<file path="src/rtl/task_reg_bank_if.sv">
// Request channel of task_reg_bank: a valid/ready handshake that carries
// the operation, the target channel and the operand.
interface task_reg_bank_if #(
  parameter int WIDTH  = 8,
  parameter int NUM_CH = 4
);
  localparam int CHW = ($clog2(NUM_CH) > 1) ? $clog2(NUM_CH) : 1;

  logic             req_valid;
  logic             req_ready;
  logic [1:0]       req_op;
  logic [CHW-1:0]   req_ch;
  logic [WIDTH-1:0] req_data;

  modport master (output req_valid, req_op, req_ch, req_data, input req_ready);
  modport slave  (input req_valid, req_op, req_ch, req_data, output req_ready);
endinterface

</file>
<file path="src/rtl/task_reg_bank.sv">
// task_reg_bank: NUM_CH x WIDTH register bank driven by a request handshake
// (WRITE / ACCUM / CLEAR_ONE / CLEAR_ALL) with a registered read-back port.
// CLEAR_ALL runs a one-channel-per-cycle sweep while requests are held off.
// Optional feature macro: TASK_REG_BANK_PARITY_EN adds a per-channel even
// parity bit, an inj_perr fault-injection input and an rd_perr output.
module task_reg_bank #(
  parameter  int WIDTH  = 8,
  parameter  int NUM_CH = 4,
  localparam int CHW    = ($clog2(NUM_CH) > 1) ? $clog2(NUM_CH) : 1
) (
  input  logic              clk,
  input  logic              rst,
  task_reg_bank_if.slave    req,
  input  logic [CHW-1:0]    rd_ch,
  output logic [WIDTH-1:0]  rd_data,
  output logic              busy,
  output logic              ovf,
  output logic              err_oob
`ifdef TASK_REG_BANK_PARITY_EN
  ,
  input  logic              inj_perr,
  output logic              rd_perr
`endif
);

  localparam logic [1:0] OP_WRITE   = 2'b00;
  localparam logic [1:0] OP_ACCUM   = 2'b01;
  localparam logic [1:0] OP_CLR_ONE = 2'b10;
  localparam logic [1:0] OP_CLR_ALL = 2'b11;

  localparam logic [CHW:0]   NUM_CH_W = (CHW+1)'(NUM_CH);
  localparam logic [CHW-1:0] LAST_CH  = CHW'(NUM_CH - 1);

  typedef enum logic {IDLE, SWEEP} state_e;

  state_e           state_q;
  logic             busy_q;
  logic [CHW-1:0]   idx_q;
  logic [WIDTH-1:0] regs_q [NUM_CH];
  logic [WIDTH-1:0] rd_data_q;
  logic             ovf_q;
  logic             err_oob_q;
`ifdef TASK_REG_BANK_PARITY_EN
  logic             par_q [NUM_CH];
  logic             rd_perr_q;
`endif

  logic             accept;
  logic             ch_ok;
  logic             rd_ok;
  logic [CHW-1:0]   ch_idx;
  logic [CHW-1:0]   rd_idx;
  logic [WIDTH:0]   acc_sum_d;

  // Ready is dropped during reset as well as during the sweep.
  assign req.req_ready = (state_q == IDLE) && !rst;
  assign accept        = req.req_valid && req.req_ready;

  // Out-of-range indices are steered to channel 0 so array reads stay in
  // bounds; the *_ok flags gate any effect they could have.
  assign ch_ok  = ({1'b0, req.req_ch} < NUM_CH_W);
  assign rd_ok  = ({1'b0, rd_ch} < NUM_CH_W);
  assign ch_idx = ch_ok ? req.req_ch : '0;
  assign rd_idx = rd_ok ? rd_ch : '0;

  // One extra bit keeps the carry out of the MSB for the overflow flag.
  assign acc_sum_d = {1'b0, regs_q[ch_idx]} + {1'b0, req.req_data};

  assign rd_data = rd_data_q;
  assign busy    = busy_q;
  assign ovf     = ovf_q;
  assign err_oob = err_oob_q;
`ifdef TASK_REG_BANK_PARITY_EN
  assign rd_perr = rd_perr_q;
`endif

  task automatic do_reset();
    for (int i = 0; i < NUM_CH; i++) begin
      regs_q[i] <= '0;
`ifdef TASK_REG_BANK_PARITY_EN
      par_q[i]  <= 1'b0;
`endif
    end
    state_q   <= IDLE;
    busy_q    <= 1'b0;
    idx_q     <= '0;
    rd_data_q <= '0;
    ovf_q     <= 1'b0;
    err_oob_q <= 1'b0;
`ifdef TASK_REG_BANK_PARITY_EN
    rd_perr_q <= 1'b0;
`endif
  endtask

  task automatic do_write(input logic [CHW-1:0] ch, input logic [WIDTH-1:0] d);
    regs_q[ch] <= d;
`ifdef TASK_REG_BANK_PARITY_EN
    // Injection flips the stored parity so the read side reports a mismatch.
    par_q[ch]  <= (^d) ^ inj_perr;
`endif
  endtask

  task automatic do_accum(input logic [CHW-1:0] ch);
    regs_q[ch] <= acc_sum_d[WIDTH-1:0];
    ovf_q      <= ovf_q | acc_sum_d[WIDTH];
`ifdef TASK_REG_BANK_PARITY_EN
    par_q[ch]  <= ^acc_sum_d[WIDTH-1:0];
`endif
  endtask

  task automatic do_clear_one(input logic [CHW-1:0] ch);
    regs_q[ch] <= '0;
`ifdef TASK_REG_BANK_PARITY_EN
    par_q[ch]  <= 1'b0;
`endif
  endtask

  task automatic do_start_sweep();
    state_q <= SWEEP;
    busy_q  <= 1'b1;
    idx_q   <= '0;
  endtask

  // Clears one channel per cycle; the last clear also returns to IDLE so
  // the whole sweep takes exactly NUM_CH cycles.
  task automatic do_sweep_step();
    do_clear_one(idx_q);
    if (idx_q == LAST_CH) begin
      state_q <= IDLE;
      busy_q  <= 1'b0;
      idx_q   <= '0;
    end else begin
      idx_q   <= idx_q + 1'b1;
    end
  endtask

  // Bank state, FSM, flags and the read-before-write read port.
  always_ff @(posedge clk) begin
    if (rst) begin
      do_reset();
    end else begin
      err_oob_q <= 1'b0;
      rd_data_q <= rd_ok ? regs_q[rd_idx] : '0;
`ifdef TASK_REG_BANK_PARITY_EN
      rd_perr_q <= rd_ok ? (par_q[rd_idx] != (^regs_q[rd_idx])) : 1'b0;
`endif
      case (state_q)
        IDLE: begin
          if (accept) begin
            if (req.req_op == OP_CLR_ALL) begin
              do_start_sweep();
            end else if (!ch_ok) begin
              err_oob_q <= 1'b1;
            end else begin
              case (req.req_op)
                OP_WRITE:   do_write(ch_idx, req.req_data);
                OP_ACCUM:   do_accum(ch_idx);
                OP_CLR_ONE: do_clear_one(ch_idx);
                default:    ;
              endcase
            end
          end
        end
        SWEEP:   do_sweep_step();
        default: state_q <= IDLE;
      endcase
    end
  end

endmodule

</file>
<file path="src/flat_wrapper.sv">
// flat-port wrapper written by rule: the top's interface ports become plain ports
module task_reg_bank_flat 
#(
  parameter  int WIDTH  = 8,
  parameter  int NUM_CH = 4,
  localparam int CHW    = ($clog2(NUM_CH) > 1) ? $clog2(NUM_CH) : 1
)
  (clk, rst, rd_ch, rd_data, busy, ovf, err_oob, req_req_valid, req_req_op, req_req_ch, req_req_data, req_req_ready);
  task_reg_bank_if #(.WIDTH(WIDTH), .NUM_CH(NUM_CH)) req_i ();
  input  logic clk;
  input  logic rst;
  input  logic [CHW-1:0] rd_ch;
  output logic [WIDTH-1:0] rd_data;
  output logic busy;
  output logic ovf;
  output logic err_oob;
  input wire logic [$bits(req_i.req_valid)-1:0] req_req_valid;
  input wire logic [$bits(req_i.req_op)-1:0] req_req_op;
  input wire logic [$bits(req_i.req_ch)-1:0] req_req_ch;
  input wire logic [$bits(req_i.req_data)-1:0] req_req_data;
  output wire logic [$bits(req_i.req_ready)-1:0] req_req_ready;
  assign req_i.req_valid = req_req_valid;
  assign req_i.req_op = req_req_op;
  assign req_i.req_ch = req_req_ch;
  assign req_i.req_data = req_req_data;
  assign req_req_ready = req_i.req_ready;
  task_reg_bank #(.WIDTH(WIDTH), .NUM_CH(NUM_CH)) u_core (.clk(clk), .rst(rst), .req(req_i), .rd_ch(rd_ch), .rd_data(rd_data), .busy(busy), .ovf(ovf), .err_oob(err_oob));
endmodule
</file>
<file path="config.mk">
export PLATFORM = ihp-sg13g2
export DESIGN_NAME = task_reg_bank_flat
export DESIGN_NICKNAME = d
export VERILOG_FILES = /design/src/rtl/task_reg_bank_if.sv /design/src/rtl/task_reg_bank.sv /design/src/flat_wrapper.sv
export SDC_FILE = /design/constraint.sdc
export NUM_CORES = 1
export LEC_CHECK = 0
export BUFFER_PORTS_ARGS = -buffer_cell sg13g2_buf_1
export CORE_MARGIN = 20
export CORE_UTILIZATION = 55
export DETAILED_ROUTE_END_ITERATION = 8
export GPL_TIMING_DRIVEN = 0
export HOLD_SLACK_MARGIN = 0.02
export PLACE_DENSITY_LB_ADDON = 0.3
export SETUP_SLACK_MARGIN = 0.3
export SLEW_MARGIN = 20
export SYNTH_ARGS = -nofsm -noshare
export SYNTH_HDL_FRONTEND = slang
export SYNTH_SLANG_ARGS = --single-unit
</file>
<file path="constraint.sdc">
create_clock -name clk -period 2 [get_ports clk]
set_input_delay 0.5 -clock clk [delete_from_list [all_inputs] [get_ports clk]]
set_output_delay 0.5 -clock clk [all_outputs]
set_load 0.05 [all_outputs]
</file>
# Word level (Yosys, flattened, before mapping)

Cells that the tools add are included.

Bits in registers: 45
Input port bits: 17
Output and inout port bits: 12
Logic and storage cells: 73

Add/sub/neg operators: 2
$lt $le $gt $ge: 5
Eq/ne operators: 9
Muxes and demuxes: 28
Bitwise gates (word level): 10
Reduce and logical (&&, ||, !) cells: 10

Operator list:

| kind                                                                         | count |
|---|---|
| 32-bit case mux with 3 select lines                                          | 1 |
| 32-bit AND                                                                   | 2 |
| 32-bit bitwise mux                                                           | 2 |
| 32-bit 2-to-1 mux                                                            | 2 |
| 32-bit NOT                                                                   | 2 |
| 32-bit case mux with 2 select lines                                          | 1 |
| 8-bit 2-to-1 mux                                                             | 6 |
| 8-bit binary-select mux with 2-bit select                                    | 2 |
| 8-bit demux with 2-bit select                                                | 2 |
| 8-bit by 8-bit adder with 9-bit output                                       | 1 |
| 3-bit greater-or-equal comparator, second input constant                     | 3 |
| 2-bit NOT with 3-bit output                                                  | 3 |
| 2-bit == test, second input constant                                         | 3 |
| 3-bit by 1-bit less-than comparator with 1-bit output, second input constant | 2 |
| 1-bit 2-to-1 mux                                                             | 6 |
| 2-bit 2-to-1 mux                                                             | 3 |
| 2-bit != test, second input constant                                         | 3 |
| 3-bit AND reduction                                                          | 2 |
| 1-bit logical AND                                                            | 4 |
| 4-bit != test, second input constant                                         | 1 |
| 1-bit case mux with 2 select lines                                           | 2 |
| 2-bit case mux with 2 select lines                                           | 1 |
| 4-bit AND reduction                                                          | 1 |
| 2-bit by 1-bit adder with 2-bit output, second input constant                | 1 |
| 7 further kinds                                                              | 8 |

# Logic depth before layout (Yosys ltp)

Gate-level depths: netlist of the first run.

Depth after elaboration: 11
Mapped depth: 11
Mapped depth without buffers: 9

# Worst setup path after synthesis of the first run

No wires, ideal clock.

Path type: in2reg
From: input port rst
To: register u_core.regs_q[31] (netlist name)
Library setup time: 125 ps
Data arrival time: 1,984 ps
Required time: 1,875 ps
Slack: -110 ps
Cell stages on the path: 9
Path buffers: 2
Cell sequence: buf_1 -> nor2_1 -> nand3_1 -> nor2b_1 -> buf_1 -> a21oi_1 -> or4_1 -> nand4_1 -> nand3_1

Word-level cells in the longest chain between the ends: 5

Ends and longest elaborated chain:

| item                                               | RTL line            | text |
|---|---|---|
| start, declared                                    | flat_wrapper.sv:11  | `input logic rst;` |
| 1-bit logical NOT                                  | task_reg_bank.sv:56 | `assign req.req_ready = (state_q == IDLE) && !rst;` |
| 1-bit logical AND                                  | task_reg_bank.sv:56 |  |
| named net req_req_ready                            | flat_wrapper.sv:21  | `output wire logic [$bits(req_i.req_ready)-1:0] req_req_ready;` |
| 1-bit logical AND                                  | task_reg_bank.sv:57 | `assign accept = req.req_valid && req.req_ready;` |
| 2-bit by 1-bit != test with 1-bit output (no line) | n/a                 |  |
| 3-bit AND reduction (no line)                      | n/a                 |  |
| end, declared                                      | task_reg_bank.sv:39 | `logic [WIDTH-1:0] regs_q [NUM_CH];` |

The timed path passes the listed nets, and every way through them passes these cells.
A chain may end at the register's enable or synchronous reset.

# Worst setup path after layout of the first run

From: input port req_req_ch[0]
To: register u_core.regs_q[21] (netlist name)

Word-level cells in the longest chain between the ends: 11
Elaborated cells between the ends (all ways): 18
Classes of those cells: add/sub: 1; order compare: 2; mux: 11; bitwise: 3; reduce/logical: 1

Ends and longest elaborated chain:

| item                                                                                           | RTL line             | text |
|---|---|---|
| start, declared                                                                                | flat_wrapper.sv:19   | `input wire logic [$bits(req_i.req_ch)-1:0] req_req_ch;` |
| 2-bit NOT with 3-bit output (not written as such) (*)                                          | n/a                  |  |
| parallel branches: the longest is 6 deep, another holds 8-bit by 8-bit adder with 9-bit output | n/a                  |  |
| 32-bit case mux with 3 select lines (*)                                                        | task_reg_bank.sv:155 | `case (req.req_op)` |
| 32-bit 2-to-1 mux (*)                                                                          | task_reg_bank.sv:150 | `if (req.req_op == OP_CLR_ALL) begin` |
| 32-bit 2-to-1 mux (*)                                                                          | task_reg_bank.sv:149 | `if (accept) begin` |
| 32-bit case mux with 2 select lines (*)                                                        | task_reg_bank.sv:147 | `case (state_q)` |

Mark *: on every way between the ends. The select of a mux whose other input is x is not followed.

==> results of run 1 <==
[worst paths after layout]
path,to,slack (ns),cells after the start
worst max register to register,u_core.regs_q[21]$_SDFFE_PP0P_,0.19,11
worst max-delay path,u_core.regs_q[21]$_SDFFE_PP0P_,0.03,12
worst min-delay path,u_core.busy$_SDFFE_PP0P_,0.31,1
worst min register to register,u_core.busy$_SDFFE_PP0P_,0.31,1
[worst register-to-register path: cells and delay by family, from the launching register on]
family | cells | stage delay (ns)
compound gates | 5 | 0.65
mux | 2 | 0.32
simple gates | 2 | 0.29
buf+inv | 2 | 0.22
flops | 1 | 0.19
[repair_timing]
action,CTS,global route
pin swaps,17,29
setup buffers,17,13
resized for setup,8,11
endpoints found under the setup margin,24,29
hold buffers,0,0
[cells in the final DEF, fill, tap and decap left out, types with 3 or more instances in the layout]
cell type	Yosys	final
o21ai_1	33	33
a21oi_1	34	33
a21o_1	5	5
a221oi_1	5	5
nor2_1	25	20
or2_1	4	4
buf_8	1	4
xnor2_1	5	5
nand2_1	37	36
and2_1	21	20
nand2b_1	7	7
nor2b_1	14	12
dfrbpq_1	45	45
inv_1	13	16
mux4_1	15	15
a22oi_1	11	11
nor3_2	2	7
nand3_1	24	24
tiehi	1	45
buf_1	17	67
mux2_1	7	7
nor3_1	14	9
nor2_2	0	5
nand4_1	6	6
and3_1	3	3
buf_2	2	8
buf_4	0	13
[power groups by stage]
stage               Clock, mW  Combinational [mW]  Sequential [mW]
finish                  0.371               0.237             1.24
global route            0.409               0.253             1.24
CTS                     0.378               0.224             1.24
detailed placement          0               0.213             1.26
global placement            0               0.202             1.26
floorplan                   0               0.155             1.26
[routing by layer]
metal   GRT usage, %  wire [microns]  vias up
Metal1             -               -     1543
Metal4         0.332            1200        3
Metal2          23.1            6330     1435
Metal3          12.7            5250      206
Metal5             0              24        -
[layout make-up]
class	count	area, sq um	area share [%]
Tie cell	46	334	4.96
Clock buffer	9	131	1.94
Sequential cell	45	2200	32.8
Buffer	20	205	3.05
Multi-Input combinational cell	282	3210	47.7
Timing Repair Buffer	64	552	8.20
Clock inverter	3	16.3	0.243
Inverter	14	78.0	1.16
[kinds of logic (layout without fill, tap and decap cells)]
group	after synthesis	after routing	synth area share, %
simple gates	165	165	26.3
mux	22	22	12.5
compound gates	89	89	15.7
xor+xnor	6	6	1.56
other cells	2	46	0.259
buf+inv	34	110	4.35
flops	45	45	39.4
[flip-flops by register name, summed over array words and instances (netlist names)]
name and count:
u_core.ovf 1, u_core.state_q 1, u_core.busy 1, u_core.regs_q 32
u_core.idx_q 2, u_core.rd_data 8
[per-stage QoR]
stage	setup TNS [ns]	power (mW)	instance area, sq um	utilization (%)
detailed placement	-5.39	1.47	6230	65.7
global placement	-3.52	1.46	6120	64.6
finish	0	1.85	6730	70.9
floorplan	-0.0613	1.42	5980	-
global route	-0.247	1.90	6730	70.9
CTS	0	1.84	6580	69.4
==> results.md, run 1 <==
* Outcome: finished, final reports clean
* Top-count cell post-synth: dfrbpq_1
* Crit path buffers/inverters at 3
* Post-synth top area share at 39.4%
* Fin cells at 483
* Via density at 6.60
* Placed insts at approximately 440
* Tapcells at 0
* Post-synth top flop: dfrbpq_1
* Skew final at 0.00727 ns
* Die Ht at between 100 and 150 microns
* Combinational share of power at around an eighth
* Highest clock rate at approximately 510 MHz
* Initial DRC count at 311
* Clk Latency, worst-skew pair at 0.24 ns
* Top cell types by occurrence after synthesis: dfrbpq_1 (45), nand2_1 (37), a21oi_1 (34)
* Placer Congestion at 0.485
* Max-fanout violation count at 0
* Max Slew Vio Count at 0
* Netlist cell types at 35
* Max-cap viol count at 0
* Leak at 207 nW
* Register area share after synthesis at 39.4%
* GRT Overall Usage at 8.68%
* H-tree depth at 3
* Vias in the first global route at 2915
* Starting Density at about three fifths
* Fin crit period at 1.97 ns
* WP data required at around 2.1 ns
* Setup slack after layout at between 0.02 and 0.03 ns
* Routed length per instance at between 20 and 30 microns
* # DRC at 0
* Die W at 141 microns
* DP HPWL at 9.51 mm
* Cell Pwr Density at 275 nW/um^2
* DR vias at 3187
* Reg2Reg Launch Point: u_core.regs_q[24]$_SDFFE_PP0P_
* Initial antenna violation count at 0
* Port Buf Inserts at 20
* Fin Hold WS at just over 0.3 ns
* Sequential power share at 67.1%
* Core area at 9480 sq um
* Antenna cells at 0
* Clock buffer count from CTS at 9
* First-pass GRT wire length at 19.1 mm
* Number of cell rows at 25
* WL final at 12.8 mm
* Hold Crit Class: reg -> reg
* Setup CP Type: in -> reg
* Final Hold Viols at 0
* Slew headroom at 80.8%
* Crit path max fanout at 7
* Nets at 499
* Clock sinks at 45
* Die Area at 19800 sq um
* # setup viols final at 0
* Area contributors post-synth: dfrbpq_1 (39%), mux4_1 (10%), a21oi_1 (5.5%)
* Mapped Cells at 363
* Worst hold start: u_core.busy$_SDFFE_PP0P_
* Filler cell count at between 400 and 500
* Critical path launch point: req_req_ch[0]
* Layout area overhead at 20.2%
* Clock buffer depth at 2
* Post-Syn Area at 5600 sq um
* Flops & latches, synth at 45
* Largest net degree at the start of global routing at 9
* Clk root buf: buf_4
* Fraction of layout cells with a size suffix above 1 at 9.94%
* DP Worst Slack at -0.371 ns
* Crit path capture type: flip-flop
* Clock-pin slew on the worst setup and hold paths at 0.04 ns
* TritonCTS clock tree: built
* Switching Fraction at 18.6%
* NetSw at 0.345 mW
* Routed Antenna Nets at 0
* RSZ-0062 raised after global routing: true
* Crit-path cells: buf_16 > mux2_1 > buf_1 > a22oi_1 > nor3_2 > nor4_2 > buf_8 > o21ai_1 > a21oi_2 > mux2_1 > o21ai_1 > a221oi_1
* Final worst path period share at 98.7%
* Cell taking the most area after synthesis: dfrbpq_1
* Clock network power share at 20.0%
* Top-Level Pins at 29
* P_int at 1.51 mW
* Yosys warnings at 1
* GRT Residual Overflow at 0
* Slowest CP cell: nor4_2
* Least-Margin Pin Slew at 0.482 ns
* Max incr delay on CP at 0.20 ns
* Arr. time, crit path at 2.07 ns
* Crit-path leading delay family: compound AO/OA/AOI/OAI gates
* Worst-case vdd ir drop at 3620 uV
* Drt first pass iters at 5
* CP Launch Type: primary input
* Syn Area/Cell at approximately 15 sq um
(Power assumes the default switching activity.)
==> run 2, diff against run 1 <==
Settings changed: CORE_UTILIZATION 55 to 56, CTS_BUF_LIST set to sg13g2_buf_8.
==> run 2 against run 1 <==
  * Largest cell class unchanged
  * Register-to-register slack worse by 0.06 ns
  * Die area fell by 1.3%
  * The flow now finishes with violations (negative setup slack)
  * Largest power group unchanged
  * Worst setup slack worse by 0.12 ns
  * Non-clock buffer count rose by 6
  * Critical path depth is the same
  * Sequential cell count stayed put
  * Critical path type unchanged
==> results.md, run 2 (same netlist as run 1, synthesis figures left out) <==
* Outcome: complete, but fails checks
* Violated checks: negative setup slack
* Final worst path period share at 105%
* Highest clock rate at 478 MHz
* Crit path max fanout at 6
* RSZ-0062 raised after global routing: true
* Clk root buf: buf_8
* # setup viols final at 18
* Clock sinks at 45
* Routed length per instance at 27.0 microns
* Slew headroom at 81.6%
* Starting Density at between 50% and 60%
* Vias in the first global route at 3052
* Initial antenna violation count at 0
* Max Slew Vio Count at 0
* Fraction of layout cells with a size suffix above 1 at 13.9%
* Tapcells at 0
* Crit path capture type: flip-flop
* Number of flip-flops in the largest register at 32
* Port Buf Inserts at 20
* Metal4 GRT Util at 0.454%
* Crit path buffers/inverters at 3
* Crit-path cells: buf_16 > mux2_1 > a221oi_1 > nor2_1 > o21ai_1 > buf_2 > o21ai_1 > a21oi_2 > buf_1 > mux2_2 > a21oi_2 > a221oi_1
* Fin crit period at 2.09 ns
* Number of cell rows at 25
* Initial DRC count at 379
* Most common cell after layout, fill and taps aside: buf_1
* Die W at 140 microns
* Arr. time, crit path at 2.12 ns
* Commonest non-fill, non-tap cells in the layout: buf_1 (66), dfrbpq_1 (45), tiehi (45), nand2_1 (33), o21ai_1 (33)
* DR vias at ~3200
* CP Launch Type: primary input
* Cell Pwr Density at between 200 and 300 nW/um^2
* GRT Residual Overflow at 0
* Core area at 9390 sq um
* Setup slack after layout at -0.0917 ns
* WL final at 13.2 mm
* Max-cap viol count at 0
* Nets at 505
* Top-Level Pins at 29
* WP data required at 2.03 ns
* Slowest CP cell: a221oi_1
* Antenna cells at 0
* Final Hold Viols at 0
* Die Ht at between 100 and 150 microns
* Placer Congestion at 0.487
* CTS Hold Bufs at 0
* Die Area at 19600 sq um
* Worst-case vdd ir drop at 3960 uV
* TritonCTS clock tree: built
* Clock-pin slew on the worst setup and hold paths at roughly 0.030 ns
* H-tree depth at 3
* Max incr delay on CP at 0.27 ns
* DP HPWL at 9.43 mm
* Clock buffer depth at 2
* Placed Area at between 6000 and 7000 sq um
* Clock buffer count from CTS at 9
* Routed Antenna Nets at 0
* Metal2 Resource Use GR at about a quarter
* GRT Overall Usage at 9.21%
* Global routing usage on Metal3 at 13.4%
* Worst R2R Setup Slack at ~0.13 ns
* Hold Crit Class: reg -> reg
* Final core utilization at ~74%
* Layout area overhead at 23.8%
* Top reg by flops: u_core.regs_q
* GR peak layer: Metal2
* Largest net degree at the start of global routing at 9
* Least-Margin Pin Slew at 0.461 ns
* Max-fanout violation count at 0
* # DRC at 0
* Clk Latency, worst-skew pair at 0.17 ns
* Leak at 192 nW
* Via density at ~6.6
* Drt first pass iters at 4
* First-pass GRT wire length at 20.2 mm
* Cell area after layout at 6930 sq um
* Crit-path leading delay family: compound AO/OA/AOI/OAI gates
* Setup CP Type: in -> reg
* Skew final at 0.00348 ns
run 2: cell types whose count changed in the layout (fill, tap and decap cells not counted), moves of 5 or more:
cell / change
a21oi_1: -5
a21oi_2: +5
buf_2: +6
buf_4: -8
buf_8: +9
run 2: cell type report:
type	count	area (sq um)
multi-input cells	282	3270
fillers	429	2460
flip-flops and latches	45	2200
repair buffers	70	611
tie cells	46	334
clock buffers	9	212
plain buffers	20	207
inverters	14	78.0
clock inverters	3	16.3
run 2: where the power goes:
group / internal (mW) / total, mW / switching, mW
Clock: 0.335 / 0.573 / 0.238
Sequential: 1.24 / 1.25 / 0.00797
Combinational: 0.105 / 0.247 / 0.142
run 2: what timing repair did:
item	4_1_cts	5_1_grt
gates resized for setup	14	23
pin swaps	29	38
hold endpoints to repair	0	0
setup buffers	27	9
endpoints found under the setup margin	27	30
run 2: routing by layer:
metal | routed length, microns | vias up
Metal2 | 6550 | 1473
Metal5 | 35 | -
Metal4 | 1270 | 4
Metal1 | - | 1557
Metal3 | 5350 | 212
run 2: final timing paths:
kind | end | cells after the start | start
worst max-delay path | u_core.regs_q[13]$_SDFFE_PP0P_ | 12 | req_req_ch[0]
worst min-delay path | u_core.busy$_SDFFE_PP0P_ | 1 | u_core.busy$_SDFFE_PP0P_
worst max register to register | u_core.regs_q[31]$_SDFFE_PP0P_ | 12 | u_core.regs_q[18]$_SDFFE_PP0P_
worst min register to register | u_core.busy$_SDFFE_PP0P_ | 1 | u_core.busy$_SDFFE_PP0P_
run 2: through the flow:
stage / power (mW) / instances / setup TNS [ns] / hold slack, ns / worst slack (ns)
final: 2.07 / 489 / -1.07 / 0.308 / -0.0917
after global routing: 2.12 / 489 / -2.67 / 0.325 / -0.188
after detailed placement: 1.47 / 441 / -5.03 / 0.303 / -0.367
after CTS: 2.05 / 480 / 0 / 0.311 / 0.0747
after floorplan: 1.42 / 407 / -0.0613 / 0.278 / -0.0105
after global placement: 1.46 / 427 / -3.45 / 0.294 / -0.285
==> run 3, diff against run 2 <==
Settings changed: CORE_UTILIZATION 56 to 60.
Clock period 2 ns to 2.5 ns, I/O delays scaled along.
==> run 3 against run 2 <==
  * The run now ends clean
  * Die area shrank 4.8%
  * Critical path depth grew 1
  * Design area shrank 3.4%
  * Cell count decreased by 3.1%
  * Clock skew is 0.0027 ns higher
  * Clock power down 20%
  * Sequential cell count is the same
  * Register-to-register slack improved by 0.51 ns
  * Wire length shrank 4.1%
  * Total power decreased by 21%
  * Via count is 6.8% lower
  * Global-route usage is 0.15 points higher
  * Critical endpoint unchanged
  * Largest power group unchanged
  * Highest routed layer unchanged
==> results.md, run 3 (same netlist as run 1, synthesis figures left out) <==
* Final core utilization at 76.9%
* Worst hold path depth at 1
* Clock-pin slew on the worst setup and hold paths at around 0.030 ns
* Hold Path End: u_core.busy$_SDFFE_PP0P_
* DP HPWL at 9.36 mm
* DR vias at 3024
* Largest net degree at the start of global routing at 9
* Max-cap viol count at 0
* GRT Residual Overflow at 0
* Die Ht at 137 microns
* Reg2Reg Launch Point: u_core.regs_q[8]$_SDFFE_PP0P_
* Drt first pass iters at 4
* Die Area at 18700 sq um
* Hold Crit Class: reg -> reg
* GRT Overall Usage at 9.36%
* Top-Level Pins at 29
* Vias in the first global route at 2889
* Antenna cells at 0
* Max Slew Vio Count at 0
* # setup viols final at 0
* Fin crit period at 2.20 ns
* Number of cell rows at 24
* Leak at 161 nW
* Top reg by flops: u_core.regs_q
* Skew final at 0.00622 ns
* RSZ-0062 raised after global routing: true
* Slew headroom at 81.8%
* CTS Hold Bufs at 0
* Clock sinks at 45
* Clk Latency, worst-skew pair at roughly 0.18 ns
* Filler cell count at between 300 and 400
* FF-to-FF End: u_core.regs_q[13]$_SDFFE_PP0P_
* First-pass GRT wire length at roughly 19 mm
* Placed insts at around 440
* Nets at 490
* Port Buf Inserts at 20
* Worst hold start: u_core.busy$_SDFFE_PP0P_
* Final worst path period share at 88.0%
* Fraction of layout cells with a size suffix above 1 at 8.44%
* Worst-case vdd ir drop at 6750 uV
* Core area at 8710 sq um
* Reg2reg path depth at 12
* Setup CP Type: in -> reg
* DP Worst Slack at -0.0824 ns
* # DRC at 0
* Layout area overhead at 19.6%
* Number of flip-flops in the largest register at 32
* Worst R2R Setup Slack at 0.64 ns
* Clk root buf: buf_8
* Crit path max fanout at 7
* Die W at ~140 microns
* Initial DRC count at 213
* Routed length per instance at 26.7 microns
* Routed Antenna Nets at 0
* Placer Congestion at between 0.4 and 0.5
* Arr. time, crit path at 2.23 ns
* Setup slack after layout at 0.300 ns
* Final Hold Viols at 0
* Max-fanout violation count at 0
* Cell Pwr Density at 245 nW/um^2
* CP Launch Type: primary input
* Starting Density at 64.3%
* Highest clock rate at 454 MHz
* Initial antenna violation count at 0
* WL final at 12.7 mm
* WP data required at 2.53 ns
* H-tree depth at 3
* Outcome: finished, final reports clean
* Tapcells at 0
* Crit path capture type: flip-flop
* Least-Margin Pin Slew at about 0.46 ns
* Most common cell after layout, fill and taps aside: buf_1
* Fin cells at 474
* Clock buffer depth at 2
* TritonCTS clock tree: built
* Commonest non-fill, non-tap cells in the layout: buf_1 (61), dfrbpq_1 (45), tiehi (45), nand2_1 (37)
* Clock buffer count from CTS at 9
* Via density at 6.38
==> run 3: changes by cell type in the layout (fill, tap and decap cells not counted), moves of 4 or more <==
cell / delta
nand2_1: +4
a21oi_1: +5
buf_2: -7
buf_1: -5
nand2_2: -4
a21oi_2: -5
==> run 3: repair_timing <==
action,in CTS,in global routing
hold endpoints to repair,0,0
setup buffers,6,15
resized for setup,4,17
setup endpoints to repair,19,16
pin swaps,1,19
==> run 3: how the worst max path moves through the flow <==
stage	end	slack, ns	start
6_report	u_core.regs_q[13]$_SDFFE_PP0P_	0.30	req_req_ch[0]
3_3_place_gp	u_core.regs_q[21]$_SDFFE_PP0P_	0.002	req_req_ch[1]
3_5_place_dp	u_core.regs_q[13]$_SDFFE_PP0P_	-0.08	req_req_ch[1]
4_1_cts	u_core.regs_q[23]$_SDFFE_PP0P_	0.34	req_req_ch[0]
5_1_grt	u_core.regs_q[13]$_SDFFE_PP0P_	0.21	req_req_ch[0]
2_1_floorplan	u_core.regs_q[13]$_SDFFE_PP0P_	0.32	req_req_ch[1]
==> run 3: per-stage QoR <==
| stage | hold WS, ns | area, sq um | TNS, ns | power, mW |
|---|---|---|---|---|
| after detailed placement | 0.299 | 6170 | -0.807 | 1.17 |
| after global routing | 0.323 | 6690 | 0 | 1.68 |
| after floorplan | 0.278 | 5920 | 0 | 1.13 |
| after CTS | 0.307 | 6470 | 0 | 1.63 |
| after global placement | 0.290 | 6060 | 0 | 1.16 |
| final | 0.309 | 6690 | 0 | 1.64 |
==> run 3: metal layers <==
| layer | part of all wire [%] | vias to the layer above | global-route usage, % | wire (microns) |
|---|---|---|---|---|
| Metal3 | 44 | 158 | 14.9 | 5540 |
| Metal2 | 49 | 1328 | 23.3 | 6240 |
| Metal1 | - | 1536 | - | - |
| Metal5 | 0.0079 | - | 0 | 1 |
| Metal4 | 7.0 | 2 | 0.308 | 884 |
==> run 3: where the power goes <==
part | switching, mW | internal [mW] | total, mW
clock | 0.188 | 0.268 | 0.456
combinational | 0.109 | 0.0777 | 0.186
sequential | 0.00654 | 0.991 | 0.998
==> run 3: cell type report <==
type / instances / area (sq um) / area share, %
clock buffer: 9 / 212 / 3.17
tie: 46 / 334 / 4.99
timing repair buffer: 55 / 464 / 6.94
multi-input combinational: 282 / 3180 / 47.5
clock inverter: 3 / 16.3 / 0.244
sequential: 45 / 2200 / 32.9
inverter: 14 / 78.0 / 1.17
buffer: 20 / 201 / 3.01
==> run 3: critical path: stages <==
cell and delay (ns):
buf_16 0.06, mux2_1 0.18, a221oi_1 0.25, buf_1 0.13
nor3_2 0.04, nor4_2 0.13, buf_8 0.13, o21ai_1 0.08
a21oi_2 0.12, mux2_1 0.19, o21ai_1 0.09, buf_2 0.13
a221oi_1 0.08
